$ cat config.mk
export PLATFORM = asap7
export DESIGN_NAME = serial_loader_flat
export DESIGN_NICKNAME = d
export VERILOG_FILES = /design/src/rtl/serial_loader_if.sv /design/src/rtl/serial_loader.sv /design/src/flat_wrapper.sv
export SDC_FILE = /design/constraint.sdc
export NUM_CORES = 1
export LEC_CHECK = 0
export BUFFER_PORTS_ARGS = -buffer_cell BUFx4_ASAP7_75t_R
export CAP_MARGIN = 20
export CORE_MARGIN = 1
export CORE_UTILIZATION = 45
export CORNER = WC
export CTS_CLUSTER_DIAMETER = 25
export DETAILED_ROUTE_END_ITERATION = 8
export PLACE_DENSITY_LB_ADDON = 0.15
export SYNTH_ARGS = -nofsm -noshare
export SYNTH_HDL_FRONTEND = slang
export SYNTH_SLANG_ARGS = --single-unit
$ cat constraint.sdc
# times in ps, capacitances in fF
create_clock -name clk -period 580 [get_ports clk]
set_input_delay 58 -clock clk [delete_from_list [all_inputs] [get_ports clk]]
set_output_delay 58 -clock clk [all_outputs]
set_load 1 [all_outputs]
$ cat src/rtl/serial_loader_if.sv
`default_nettype none
// ============================================================================
//  Module   : serial_loader_if
//  Purpose  : Serial-in handshake and D/E load bus of the serial loader.
//  Revision : 1.0
// ============================================================================
interface serial_loader_if #(
    parameter int WIDTH = 8
);
    logic             start;
    logic             bit_valid;
    logic             sin;
    logic [WIDTH-1:0] D;
    logic             E;
    logic             busy;

    modport master (
        output start,
        output bit_valid,
        output sin,
        input  D,
        input  E,
        input  busy
    );

    modport slave (
        input  start,
        input  bit_valid,
        input  sin,
        output D,
        output E,
        output busy
    );
endinterface
`default_nettype wire

$ cat src/rtl/serial_loader.sv
`default_nettype none
// ============================================================================
//  Module   : serial_loader
//  Purpose  : Assembles WIDTH serial bits MSB-first and presents the word on
//             D with a one-cycle load enable E for a downstream enable flop.
//  Revision : 1.0
// ============================================================================
module serial_loader #(
    parameter int WIDTH = 8
) (
    input  wire logic      clk,
    input  wire logic      reset,
    serial_loader_if.slave bus
);

    localparam int C_CNT_W = $clog2(WIDTH);
    localparam logic [C_CNT_W-1:0] C_LAST = C_CNT_W'(WIDTH - 1);

    typedef enum logic [1:0] {
        S_IDLE  = 2'd0,
        S_SHIFT = 2'd1,
        S_LOAD  = 2'd2
    } state_t;

    state_t             r_state;
    logic [C_CNT_W-1:0] r_cnt;
    logic [WIDTH-1:0]   r_shift;
    logic [WIDTH-1:0]   r_d;
    logic               r_e;

    state_t             w_state_nx;
    logic [C_CNT_W-1:0] w_cnt_nx;
    logic [WIDTH-1:0]   w_shift_nx;
    logic [WIDTH-1:0]   w_d_nx;
    logic               w_e_nx;
    logic [WIDTH-1:0]   w_shifted;

    assign w_shifted = {r_shift[WIDTH-2:0], bus.sin};

    always_ff @(posedge clk or negedge reset) begin
        if (!reset) begin
            r_state <= S_IDLE;
            r_cnt   <= '0;
            r_shift <= '0;
            r_d     <= '0;
            r_e     <= 1'b0;
        end else begin
            r_state <= w_state_nx;
            r_cnt   <= w_cnt_nx;
            r_shift <= w_shift_nx;
            r_d     <= w_d_nx;
            r_e     <= w_e_nx;
        end
    end

    // D holds everywhere except on the edge that enters LOAD.
    always_comb begin
        w_state_nx = r_state;
        w_cnt_nx   = r_cnt;
        w_shift_nx = r_shift;
        w_d_nx     = r_d;
        w_e_nx     = 1'b0;
        case (r_state)
            S_IDLE: begin
                if (bus.start) begin
                    w_state_nx = S_SHIFT;
                    w_cnt_nx   = '0;
                    w_shift_nx = '0;
                end
            end
            S_SHIFT: begin
                if (bus.bit_valid) begin
                    w_shift_nx = w_shifted;
                    w_cnt_nx   = r_cnt + C_CNT_W'(1);
                    if (r_cnt == C_LAST) begin
                        w_state_nx = S_LOAD;
                        w_d_nx     = w_shifted;
                        w_e_nx     = 1'b1;
                    end
                end
            end
            S_LOAD: begin
                w_state_nx = S_IDLE;
            end
            default: begin
                w_state_nx = S_IDLE;
            end
        endcase
    end

    assign bus.D    = r_d;
    assign bus.E    = r_e;
    assign bus.busy = (r_state != S_IDLE);

endmodule
`default_nettype wire

$ cat src/flat_wrapper.sv
// flat-port wrapper written by rule: the top's interface ports become plain ports
module serial_loader_flat 
#(
    parameter int WIDTH = 8
)
  (clk, reset, bus_start, bus_bit_valid, bus_sin, bus_D, bus_E, bus_busy);
  serial_loader_if #(.WIDTH(WIDTH)) bus_i ();
  input  wire logic clk;
  input  wire logic reset;
  input wire logic [$bits(bus_i.start)-1:0] bus_start;
  input wire logic [$bits(bus_i.bit_valid)-1:0] bus_bit_valid;
  input wire logic [$bits(bus_i.sin)-1:0] bus_sin;
  output wire logic [$bits(bus_i.D)-1:0] bus_D;
  output wire logic [$bits(bus_i.E)-1:0] bus_E;
  output wire logic [$bits(bus_i.busy)-1:0] bus_busy;
  assign bus_i.start = bus_start;
  assign bus_i.bit_valid = bus_bit_valid;
  assign bus_i.sin = bus_sin;
  assign bus_D = bus_i.D;
  assign bus_E = bus_i.E;
  assign bus_busy = bus_i.busy;
  serial_loader #(.WIDTH(WIDTH)) u_core (.clk(clk), .reset(reset), .bus(bus_i));
endmodule
=== Word level (Yosys, flattened, before mapping) ===
Cells that the tools add are included.
W data, S select, Z words.

* Register bits after elaboration: 21
* Output and inout bits: 10

* Equal/unequal tests: 5
* $add $sub $neg: 1
* Reductions and logical operators: 6
* Multiplexer cells: 13

{| class="wikitable"
|+ Operators by type and width
! operator !! number
|-
| $mux W7 || 2
|-
| $pmux W7 S2 || 1
|-
| $reduce_and A3 Y1 || 3
|-
| $mux W2 || 3
|-
| $mux W3 || 2
|-
| $pmux W3 S2 || 1
|-
| $ne A2 B2 Y1 const B || 2
|-
| $pmux W2 S2 || 1
|-
| $reduce_bool A2 Y1 || 2
|-
| $add A3 B1 Y3 const B || 1
|-
| $eq A3 B3 Y1 const B || 1
|-
| $mux W1 || 3
|-
| $eq A2 B1 Y1 const B || 1
|-
| $logic_not A2 Y1 || 1
|-
| $ne A2 B1 Y1 const B || 1
|}

=== Logic depth before layout (Yosys ltp) ===
Gate-level depths: netlist (run 1).

* Word-level depth: 4
* Mapped depth: 6
* Mapped depth without buffers: 4

=== Worst setup path after synthesis (run 1) ===
Ideal clock, no wire load.

* Kind: register to register
* Start point: reg u_core.r_cnt[1]
* End point: reg u_core.r_d[0] (netlist: u_core.bus.D[0])
* Data arrival time: 308.9 ps
* Cell stages (with the launch flop): 5
* Setup slack: 237.1 ps
* Clock period less this slack: 342.9 ps
* Path buffers: 1
* Library setup time: 34.0 ps
* Cell sequence: DFFASRHQNx1 NOR2x2 AND5x2 BUFx12f OA21x2

* Longest elaborated chain between the ends: 2

{| class="wikitable"
|+ Ends and longest elaborated chain
! what !! line !! text
|-
| start: declaration || serial_loader.sv:26 || <nowiki>logic [C_CNT_W-1:0] r_cnt;</nowiki>
|-
| start signal: assignment || serial_loader.sv:49 || <nowiki>r_cnt <= w_cnt_nx;</nowiki>
|-
| $eq A3 B3 Y1 || serial_loader.sv:75 || <nowiki>if (r_cnt == C_LAST) begin</nowiki>
|-
| $reduce_and A3 Y1 (no line) || -- ||
|-
| end signal: assignment || serial_loader.sv:51 || <nowiki>r_d <= w_d_nx;</nowiki>
|-
| end: declaration || serial_loader.sv:28 || <nowiki>logic [WIDTH-1:0] r_d;</nowiki>
|}

No other way between the ends.
A chain may end at the register's enable or synchronous reset.

=== Final worst setup path (run 1) ===
* Start point: reg u_core.r_state[1]
* End point: reg u_core.r_cnt[2]

* Longest elaborated chain between the ends: 3
* Elaborated cells on any way between the ends: 7

{| class="wikitable"
|+ Ends and longest elaborated chain
! what !! line !! text
|-
| start: declaration || serial_loader.sv:25 || <nowiki>state_t r_state;</nowiki>
|-
| start signal: assignment || serial_loader.sv:48 || <nowiki>r_state <= w_state_nx;</nowiki>
|-
| $eq A2 B1 Y1 or $logic_not A2 Y1 (tied branches) || serial_loader.sv:63 || <nowiki>case (r_state)</nowiki>
|-
| $ne A2 B2 Y1 (no line) or $reduce_bool A2 Y1 (tied branches) || -- ||
|-
| $reduce_and A3 Y1 (no line) || -- ||
|}

Several ways; a longest one is shown, not always the timed one.

==> Flow_metrics.wiki, run 1 <==
{| class="wikitable"
! Metric !! Value
|-
| Total of flip-flops plus latches after synthesis || 21
|-
| Synth-to-Final Area Change || 22.6%
|-
| Remaining routing DRC violations || 0
|-
| Die width || 7.61 um
|-
| Total I/O pin count || 15
|-
| Maximum frequency from static timing analysis || 2520 MHz
|-
| Yosys top cell by area || DFFASRHQNx1
|-
| Last weighted congestion value of the routability-driven placer || 0.465
|-
| Summed negative setup slack over all endpoints || 0 ps
|-
| Max rail drop VDD || 3720 uV
|-
| Count of max-cap constraint violations || 0
|-
| Synthesized cell area || 14.2 sq um
|-
| Cell Pwr Density || between 7000 and 8000 nW/um^2
|-
| Post-layout minimum cycle time || 398 ps
|-
| Initial core utilization || 0.472
|-
| Total Power Consumption || ~0.14 mW
|-
| Worst Path Required || just over 600 ps
|-
| Global Route Usage Sum || 0.0446
|-
| Core utilization of the finished layout || 0.579
|-
| CTS clk-pin slew, worst paths || 53 ps
|-
| Count of H-tree levels built during CTS || 1
|-
| Fraction of the cycle the final worst path needs || 0.685
|-
| Reported leakage power || ~140 nW
|-
| Warning count from the yosys run || 1
|-
| CTS Buffer Depth || 2
|-
| Post-synth top area share || 0.562
|-
| Average routed wire per standard cell || approximately 1.2 um
|-
| Worst Hold Slack || roughly 13 ps
|-
| Least-Margin Pin Slew || 171 ps
|-
| Clock Latency Late Sink || 68 ps
|-
| Iter 0 DRT Violations || 17
|-
| Number of endpoints failing setup at the final stage || 0
|-
| Mean Syn Cell Area || 0.167 sq um
|-
| Worst r2r path cells || 4
|-
| Slowest-stage cell, CP || DFFASRHQNx1
|-
| Data arrival, critical path || 437 ps
|-
| Via count of the first global-routing pass || 831
|-
| Total CTS buffers || 3
|-
| Fraction of layout cells with a size suffix above 1 || 0.300
|-
| Placed instance area || about 17 sq um
|-
| Relative slew slack || 0.465
|-
| Commonest cells after routing, fill and taps aside || 21 x DFFASRHQNx1, 21 x TIEHIx1, 15 x INVx1
|-
| Worst-case clock skew || 6.69 ps
|-
| Number of cell rows || 20
|-
| Final Hold Vio Count || 0
|-
| Sum of routed wire length over all layers || 192 um
|-
| Routed via count divided by cell count || 5.31
|-
| Worst slack after detailed placement || 184 ps
|-
| # clock sinks || 21
|-
| CTS tree || done
|-
| Type of the most critical hold path || in -> async
|-
| Post-DP HPWL || 145 um
|-
| Maximum fanout encountered on the critical timing path || 10
|-
| Number of nets in the layout || 126
|-
| Share of synthesized area occupied by flip-flops and latches || 0.562
|-
| Quantity of gates resized following cts || 0
|-
| Startpoint class of the critical path || register
|-
| Final worst-path setup slack || around 180 ps
|-
| Die area || around 58 sq um
|-
| Largest net degree at the start of global routing || 22
|-
| Post-Layout Inst Area || 17.4 sq um
|-
| Main area contributors after synthesis || DFFASRHQNx1 56%, OAI22x1 8.2%, NAND2x1 6.2%
|-
| Wire length of the first global-routing pass || ~350 um
|-
| Number of cells produced by synthesis || 85
|-
| Die boundary height || 7.61 um
|-
| Non-Filler Instances || 160
|-
| Quantity of I/O buffers inserted on ports || 14
|-
| Cell chain of the critical path || INVx3, OR3x1, OA211x2, OAI22x1
|-
| CTS root buffer || BUFx2
|-
| Remaining global-route overflow || 0
|-
| Number of distinct library cell variants in the gate-level netlist after synthesis || 23
|-
| RSZ-0062 raised after global routing || no
|-
| Buffers inserted during post-CTS setup optimization || 0
|-
| Hold_buf cts || 1
|-
| ANT nets after route || 0
|-
| Placeable core area || 30.0 sq um
|-
| Number of max-slew violations in the final report || 0
|-
| Category of the most critical setup path || reg -> reg
|-
| Antenna diode count || 0
|-
| CP peak stage delay || 139 ps
|-
| Critical Path End Type || register
|-
| Length of the first detailed-routing pass in iterations || 3
|-
| Instance count after placement with tap cells included || 155
|-
| Run status || finished clean
|-
| Count of vias placed by the detailed router || 850
|}
power breakdown:
part | internal, mW | leakage (nW) | total (mW) | switching [mW]
registers | 0.0528 | 48.2 | 0.0665 | 0.0136
clock network | 0.00547 | 3.77 | 0.0149 | 0.00945
logic | 0.0323 | 90.7 | 0.0566 | 0.0242
critical path: cells and delay by family (launching register included):
| kind | cells | cell delay [ps] |
|---|---|---|
| and+or+nand+nor | 1 | 104 |
| buffers and inverters | 1 | 26 |
| DFF | 1 | 139 |
| AOI/OAI and AO/OA | 2 | 101 |
cell families (layout without fill, tap and decap cells):
kind of cell | count (synthesis) | after routing | share of synthesized area
AO/OA/AOI/OAI | 21 | 21 | 0.179
buffers and inverters | 20 | 35 | 0.0957
other | 1 | 21 | 0.00309
flip-flops | 21 | 21 | 0.562
AND/OR/NAND/NOR | 22 | 22 | 0.160
cells in the mapped netlist:
cell type     n
AND2x2        3
AND3x1        1
AND5x1        1
AND5x2        1
AO21x1        1
AOI21x1       1
BUFx12f       1
BUFx2         1
BUFx6f        2
DFFASRHQNx1  21
INVx1        15
INVx3         1
NAND2x1      10
NOR2x2        1
OA211x2       2
OA21x2        8
OAI21x1       1
OAI22x1       8
OR2x2         1
OR3x1         1
OR4x1         2
OR5x1         1
TIEHIx1       1
layer usage:
metal	wire, um	GRT usage	vias to the layer above
M2	76	0.0970	470
M6	0	0	0
M4	16	0.0177	9
M5	6	0.0195	0
M7	0	0	-
M3	92	0.0869	43
M1	-	-	328
state kept, by name (all words and copies together) (netlist names):
register	cells
u_core.r_state	2
u_core.r_cnt	3
u_core.bus.E	1
u_core.r_shift	7
u_core.bus.D	8
path summary, 6_finish.rpt:
path,slack [ps],endpoint,from
worst min register to register,88,u_core.r_shift[6],u_core.r_shift[6]
worst max-delay path,182,u_core.r_cnt[2],u_core.r_state[1]
worst max register to register,182,u_core.r_cnt[2],u_core.r_state[1]
min in group clk,29,u_core.r_shift[0],bus_sin
worst min-delay path,13,u_core.bus.D[2],reset
max in group asynchronous,535,u_core.r_cnt[0],reset
final cells by class:
class	count	area (sq um)
well taps	40	1.17
inverters	16	0.729
fillers	154	12.7
multi-input cells	43	4.81
repair buffers	15	1.50
clock buffers	4	0.292
tie cells	21	0.919
flip-flops and latches	21	7.96
No activity file was read; power rests on OpenSTA's default activity.
==> run 2: changes to the inputs <==
==> constraint.sdc (replaced) <==
# times in ps, capacitances in fF
create_clock -name clk -period 375 [get_ports clk]
set_input_delay 37.5 -clock clk [delete_from_list [all_inputs] [get_ports clk]]
set_output_delay 37.5 -clock clk [all_outputs]
set_load 1 [all_outputs]
==> run 2 against run 1 <==
  * Utilization up 1.9 points
  * Final area up 3.3%
  * Register-to-register slack worse by 150 ps
  * Wire length up 9.4%
  * Die area unchanged
  * Clock skew up 1.3 ps
  * Flip-flop and latch count unchanged
  * Maximum frequency up 16%
  * Sequential power up 49%
  * Sequential share of layout area down 1.5 points
  * Combinational power up 73%
  * Count of clock-buffer cells in the layout unchanged
  * Critical endpoint is now u_core.bus.D[1]
==> Flow_metrics.wiki, run 2 (synthesis gave the netlist of run 1 again) <==
{| class="wikitable"
! Metric !! Value
|-
| Number of cell rows || 20 (unchanged)
|-
| CTS root buffer || BUFx2 (unchanged)
|-
| Number of max-slew violations in the final report || 0 (unchanged)
|-
| Fraction of the cycle the final worst path needs || 0.913 (was 0.685)
|-
| Max FFs per register || 8 (unchanged)
|-
| Length of the first detailed-routing pass in iterations || 2 (was 3)
|-
| NetSw || 0.0765 mW (was 0.0473 mW)
|-
| Die width || 7.61 um (unchanged)
|-
| Initial core utilization || 0.472 (unchanged)
|-
| Cell Pwr Density || 12700 nW/um^2 (was 7940 nW/um^2)
|-
| Worst slack after detailed placement || 36.9 ps (was 184 ps)
|-
| DRT M2 WL || 77 um (was 76 um)
|-
| Run status || finished clean (unchanged)
|-
| Synth-to-Final Area Change || 26.6% (was 22.6%)
|-
| CTS clk-pin slew, worst paths || 57 ps (was 53 ps)
|-
| Combinational fraction of design power || 0.431 (was 0.410)
|-
| ANT nets after route || 0 (unchanged)
|-
| Sum of routed wire length over all layers || 210 um (was 192 um)
|-
| CP bufs+invs || 1 (unchanged)
|-
| Quantity of gates resized following cts || 0 (unchanged)
|-
| Largest net degree at the start of global routing || 22 (unchanged)
|-
| Maximum fanout encountered on the critical timing path || 17 (was 10)
|-
| Worst Hold Slack || 4.95 ps (was 12.5 ps)
|-
| Final Hold Vio Count || 0 (unchanged)
|-
| CP peak stage delay || 118 ps (was 139 ps)
|-
| CTS tree || done (unchanged)
|-
| Total CTS buffers || 3 (unchanged)
|-
| Maximum frequency from static timing analysis || 2920 MHz (was 2520 MHz)
|-
| Commonest cells after routing, fill and taps aside || 21 x DFFASRHQNx1, 21 x TIEHIx1, 15 x INVx1 (unchanged)
|-
| Critical Path End Type || register (unchanged)
|-
| Number of nets in the layout || 132 (was 126)
|-
| CTS Buffer Depth || 2 (unchanged)
|-
| Routed M3 length || 108 um (was 92 um)
|-
| Type of the most critical hold path || in -> reg (was in -> async)
|-
| Total internal power || 0.151 mW (was 0.0906 mW)
|-
| Max rail drop VDD || 6750 uV (was 3720 uV)
|-
| Iter 0 DRT Violations || 43 (was 17)
|-
| Largest delay share family, worst path || flip-flops (unchanged)
|-
| Net switching share of the total power || 0.336 (was 0.342)
|-
| Fraction of layout cells with a size suffix above 1 || 0.333 (was 0.300)
|-
| Total I/O pin count || 15 (unchanged)
|-
| Clock network power share || 0.135 (was 0.108)
|-
| Number of endpoints failing setup at the final stage || 0 (unchanged)
|-
| Antenna diode count || 0 (unchanged)
|-
| Reported leakage power || 153 nW (was 143 nW)
|-
| Instance count after placement with tap cells included || 160 (was 155)
|-
| Sequential Power Share || 0.434 (was 0.482)
|-
| Summed negative setup slack over all endpoints || 0 ps (unchanged)
|-
| Least-Margin Pin Slew || 135 ps (was 171 ps)
|-
| Via count of the first global-routing pass || 871 (was 831)
|-
| Average routed wire per standard cell || 1.27 um (was 1.20 um)
|-
| Die boundary height || 7.61 um (unchanged)
|-
| Relative slew slack || 0.577 (was 0.465)
|-
| Count of H-tree levels built during CTS || 1 (unchanged)
|-
| Clock Latency Late Sink || 70 ps (was 68 ps)
|-
| Worst-case clock skew || 8.00 ps (was 6.69 ps)
|-
| Final worst-path setup slack || 32.8 ps (was 182 ps)
|-
| Routed via count divided by cell count || 5.33 (was 5.31)
|-
| Count of vias placed by the detailed router || 885 (was 850)
|-
| Core utilization of the finished layout || 0.598 (was 0.579)
|-
| Last weighted congestion value of the routability-driven placer || 0.478 (was 0.465)
|-
| Quantity of I/O buffers inserted on ports || 14 (unchanged)
|-
| Cell chain of the critical path || INVx1, AND5x2, OA21x2 (was INVx3, OR3x1, OA211x2, OAI22x1)
|-
| Worst Path Required || 420 ps (was 620 ps)
|-
| Category of the most critical setup path || reg -> reg (unchanged)
|-
| RSZ-0062 raised after global routing || no (unchanged)
|-
| Wire length of the first global-routing pass || 364 um (was 345 um)
|-
| Non-Filler Instances || 166 (was 160)
|-
| Slowest-stage cell, CP || DFFASRHQNx1 (unchanged)
|-
| Remaining routing DRC violations || 0 (unchanged)
|-
| M4 WL || 16 um (unchanged)
|-
| Placeable core area || 30.0 sq um (unchanged)
|-
| Post-layout minimum cycle time || 342 ps (was 398 ps)
|-
| # clock sinks || 21 (unchanged)
|-
| Startpoint class of the critical path || register (unchanged)
|-
| Remaining global-route overflow || 0 (unchanged)
|-
| Global Route Usage Sum || 0.0484 (was 0.0446)
|-
| Die area || 57.9 sq um (unchanged)
|-
| Number of filler cells placed in the layout || 167 (was 154)
|-
| Count of max-cap constraint violations || 0 (unchanged)
|-
| Data arrival, critical path || 388 ps (was 437 ps)
|-
| Post-DP HPWL || 161 um (was 145 um)
|}
==> run 2: power by group through the flow <==
stage / clock network, mW / registers (mW) / logic, mW
after global placement: 0 / 0.100 / 0.0967
after CTS: 0.0309 / 0.0990 / 0.0992
final: 0.0307 / 0.0988 / 0.0982
after detailed placement: 0 / 0.101 / 0.0984
after floorplan: 0 / 0.102 / 0.0669
after global routing: 0.0322 / 0.101 / 0.104
==> run 2: metal layers <==
metal	up-vias	part of all wire	track usage
M3	35	0.51	0.0983
M7	-	0	0
M4	11	0.076	0.0134
M1	340	-	-
M6	0	0	0
M2	499	0.37	0.105
M5	0	0.033	0.0216
==> run 2: path summary, 6_finish.rpt <==
check                                  start                end  slack (ps)  cells past startpoint
hold / removal                       bus_sin  u_core.r_shift[0]           5                      3
setup / recovery           u_core.r_state[0]    u_core.bus.D[1]          33                      3
min in group asynchronous              reset       u_core.bus.E          29                      3
max in group asynchronous              reset  u_core.r_shift[4]         304                      3
hold reg to reg            u_core.r_shift[6]  u_core.r_shift[6]          87                      1
setup reg to reg           u_core.r_state[0]    u_core.bus.D[1]          33                      3
==> run 2: worst register-to-register path, stage by stage (launching register included) <==
cell	delay, ps
DFFASRHQNx1	118
INVx1	44
AND5x2	101
OA21x2	56
==> run 2: layout make-up <==
cell class	instances	area, sq um	area share
Sequential cell	21	7.96	0.444
Multi-Input combinational cell	43	4.81	0.268
Timing Repair Buffer	21	1.94	0.108
Tap cell	40	1.17	0.0650
Tie cell	21	0.919	0.0512
Inverter	16	0.729	0.0406
Clock buffer	4	0.423	0.0236
==> run 2: through the flow <==
stage | area (sq um) | total power [mW]
4_1_cts | 17.9 | 0.229
3_5_place_dp | 17.4 | 0.199
3_3_place_gp | 17.4 | 0.197
5_1_grt | 17.9 | 0.237
2_1_floorplan | 15.0 | 0.169
6_report | 17.9 | 0.228
==> run 2: timing repair <==
action / 4_1_cts / 5_1_grt
hold buffers: 2 / 0
setup buffers: 0 / 0
setup endpoints to repair: 0 / 0
hold endpoints to repair: 21 / 0
==> run 3: changes to the inputs <==
==> constraint.sdc (replaced) <==
# times in ps, capacitances in fF
create_clock -name clk -period 329 [get_ports clk]
set_input_delay 32.9 -clock clk [delete_from_list [all_inputs] [get_ports clk]]
set_output_delay 32.9 -clock clk [all_outputs]
set_load 1 [all_outputs]
==> run 3 against run 2 <==
  * Clock skew shrank 0.42 ps
  * Sequential share of layout area decreased by 1.8 points
  * Worst hold slack improved by 2.2 ps
  * First-iteration DRC count down 28%
  * Clock power is 13% higher
  * Non-clock buffer count rose by 8
  * Flip-flop and latch count did not move
  * Critical path depth up 1
  * Final area is 4.2% higher
  * Combinational power is 22% higher
  * Wire length up 6.7%
==> Flow_metrics.wiki, run 3 (synthesis gave the netlist of run 1 again) <==
{| class="wikitable"
! Metric !! Value
|-
| Run status || finished clean (unchanged)
|-
| Initial core utilization || 0.472 (unchanged)
|-
| Final Hold Vio Count || 0 (unchanged)
|-
| RSZ-0062 raised after global routing || no (unchanged)
|-
| Total Power Consumption || 0.267 mW (was 0.228 mW)
|-
| Flip-flop and latch area || 7.96 sq um (unchanged)
|-
| # clock sinks || 21 (unchanged)
|-
| Antenna diode count || 0 (unchanged)
|-
| Post-DP HPWL || 168 um (was 161 um)
|-
| Placed instance area || 17.7 sq um (was 17.4 sq um)
|-
| Commonest cells after routing, fill and taps aside || 21 x DFFASRHQNx1, 21 x TIEHIx1, 15 x INVx1 (unchanged)
|-
| Startpoint class of the critical path || register (unchanged)
|-
| Global Route Usage Sum || 0.0498 (was 0.0484)
|-
| Post-layout minimum cycle time || 318 ps (was 342 ps)
|-
| Worst slack after detailed placement || 4.93 ps (was 36.9 ps)
|-
| Category of the most critical setup path || reg -> reg (unchanged)
|-
| Count of vias placed by the detailed router || 911 (was 885)
|-
| Critical Path End Type || register (unchanged)
|-
| Max FFs per register || 8 (unchanged)
|-
| Relative slew slack || 0.571 (was 0.577)
|-
| Least-Margin Pin Slew || 137 ps (was 135 ps)
|-
| Worst Path Required || 366 ps (was 420 ps)
|-
| Via count of the first global-routing pass || 917 (was 871)
|-
| Launch point of the worst hold path || bus_bit_valid (was bus_sin)
|-
| Last weighted congestion value of the routability-driven placer || 0.468 (was 0.478)
|-
| Synth-to-Final Area Change || 32.0% (was 26.6%)
|-
| Maximum fanout encountered on the critical timing path || 9 (was 17)
|-
| Count of H-tree levels built during CTS || 1 (unchanged)
|-
| Fraction of layout cells with a size suffix above 1 || 0.373 (was 0.333)
|-
| Max rail drop VDD || 7050 uV (was 6750 uV)
|-
| Setup crit start || u_core.r_state[0] (unchanged)
|-
| Die area || 57.9 sq um (unchanged)
|-
| Slowest-stage cell, CP || DFFASRHQNx1 (unchanged)
|-
| CP peak stage delay || 114 ps (was 118 ps)
|-
| Cell chain of the critical path || BUFx2, OR3x1, BUFx3, OAI22x1 (was INVx1, AND5x2, OA21x2)
|-
| Type of the most critical hold path || in -> reg (unchanged)
|-
| Summed negative setup slack over all endpoints || 0 ps (unchanged)
|-
| Source of the worst register-to-register timing path || u_core.r_state[0] (unchanged)
|-
| Multi-input logic area || 4.87 sq um (was 4.81 sq um)
|-
| CTS tree || done (unchanged)
|-
| Sum of routed wire length over all layers || 224 um (was 210 um)
|-
| Cell Pwr Density || 14300 nW/um^2 (was 12700 nW/um^2)
|-
| Reported leakage power || 172 nW (was 153 nW)
|-
| Fraction of the cycle the final worst path needs || 0.967 (was 0.913)
|-
| Total I/O pin count || 15 (unchanged)
|-
| Number of filler cells placed in the layout || 168 (was 167)
|-
| Number of max-slew violations in the final report || 0 (unchanged)
|-
| Die width || 7.61 um (unchanged)
|-
| CTS clk-pin slew, worst paths || 53 ps (was 57 ps)
|-
| Data arrival, critical path || 355 ps (was 388 ps)
|-
| Routed via count divided by cell count || 5.24 (was 5.33)
|-
| Largest net degree at the start of global routing || 22 (unchanged)
|-
| CTS Buffer Depth || 2 (unchanged)
|-
| Remaining routing DRC violations || 0 (unchanged)
|-
| Average routed wire per standard cell || 1.29 um (was 1.27 um)
|-
| Number of cell rows || 20 (unchanged)
|-
| Placeable core area || 30.0 sq um (unchanged)
|-
| Number of endpoints failing setup at the final stage || 0 (unchanged)
|-
| Length of the first detailed-routing pass in iterations || 2 (unchanged)
|-
| Count of max-cap constraint violations || 0 (unchanged)
|-
| Final worst-path setup slack || 10.9 ps (was 32.8 ps)
|-
| Clock Latency Late Sink || 69 ps (was 70 ps)
|-
| Post-Layout Inst Area || 18.7 sq um (was 17.9 sq um)
|-
| Iter 0 DRT Violations || 31 (was 43)
|-
| Worst-case clock skew || 7.58 ps (was 8.00 ps)
|-
| Internal reg-to-reg setup slack || 11 ps (was 33 ps)
|-
| Quantity of I/O buffers inserted on ports || 14 (unchanged)
|-
| CTS root buffer || BUFx2 (unchanged)
|-
| Remaining global-route overflow || 0 (unchanged)
|-
| Wire length of the first global-routing pass || 379 um (was 364 um)
|-
| Die boundary height || 7.61 um (unchanged)
|-
| Total CTS buffers || 3 (unchanged)
|-
| Maximum frequency from static timing analysis || 3140 MHz (was 2920 MHz)
|-
| ANT nets after route || 0 (unchanged)
|-
| Number of nets in the layout || 140 (was 132)
|}
-- run 3: cell types whose count changed in the layout (fill, tap and decap cells not counted) --
| cell | previous run | this run |
|---|---|---|
| BUFx2 | 10 | 14 |
| BUFx3 | 0 | 3 |
| AND2x2 | 3 | 2 |
| AND2x4 | 0 | 1 |
| BUFx6f | 0 | 1 |
-- run 3: final cells by class --
type / instances / share of cell area
Multi-Input combinational cell: 43 / 0.260
Timing Repair Buffer: 29 / 0.141
Tie cell: 21 / 0.0491
Sequential cell: 21 / 0.426
Clock buffer: 4 / 0.0226
Inverter: 16 / 0.0390
Tap cell: 40 / 0.0624
-- run 3: path summary, 6_finish.rpt --
kind | depth (start not counted) | endpoint
max reg2reg | 4 | u_core.r_shift[1]
max | 4 | u_core.r_shift[1]
min reg2reg | 1 | u_core.r_shift[6]
min | 2 | u_core.r_state[1]
min in group asynchronous | 3 | u_core.bus.D[2]
max in group asynchronous | 3 | u_core.r_state[0]
-- run 3: per-stage QoR --
step / utilization / std cells / hold WS [ps]
3_5_place_dp: 0.589 / 164 / 52.6
2_1_floorplan: - / 105 / 4.65
6_report: 0.623 / 174 / 7.19
4_1_cts: 0.611 / 171 / 0.145
5_1_grt: 0.623 / 174 / 3.66
3_3_place_gp: 0.589 / 164 / 52.0
-- run 3: repair_timing --
action                                  4_1_cts  5_1_grt
hold endpoints to repair                     21        1
endpoints found under the setup margin        1       15
setup buffers                                 1        2
hold buffers                                  2        1
pin swaps                                     0        1
gates resized for setup                       0        1
-- run 3: routing by layer --
layer  share of wire  wire [um]  track usage
M2              0.36         80        0.100
M3              0.51        115        0.107
M4             0.085         19       0.0163
M5             0.040          9       0.0202
M6                 0          0            0
M7                 0          0            0
-- run 3: critical path, delay by kind of cell, from the launching register on --
family | cells | cell delay (ps)
simple gates | 1 | 48
flops | 1 | 114
compound gates | 1 | 28
buf+inv | 2 | 97
-- run 3: where the power goes --
group	leakage [nW]	internal, mW	switching (mW)	total, mW
logic	117	0.0674	0.0522	0.120
clock network	7.07	0.0173	0.0174	0.0347
registers	48.2	0.0931	0.0195	0.113
total	172	0.178	0.0891	0.267
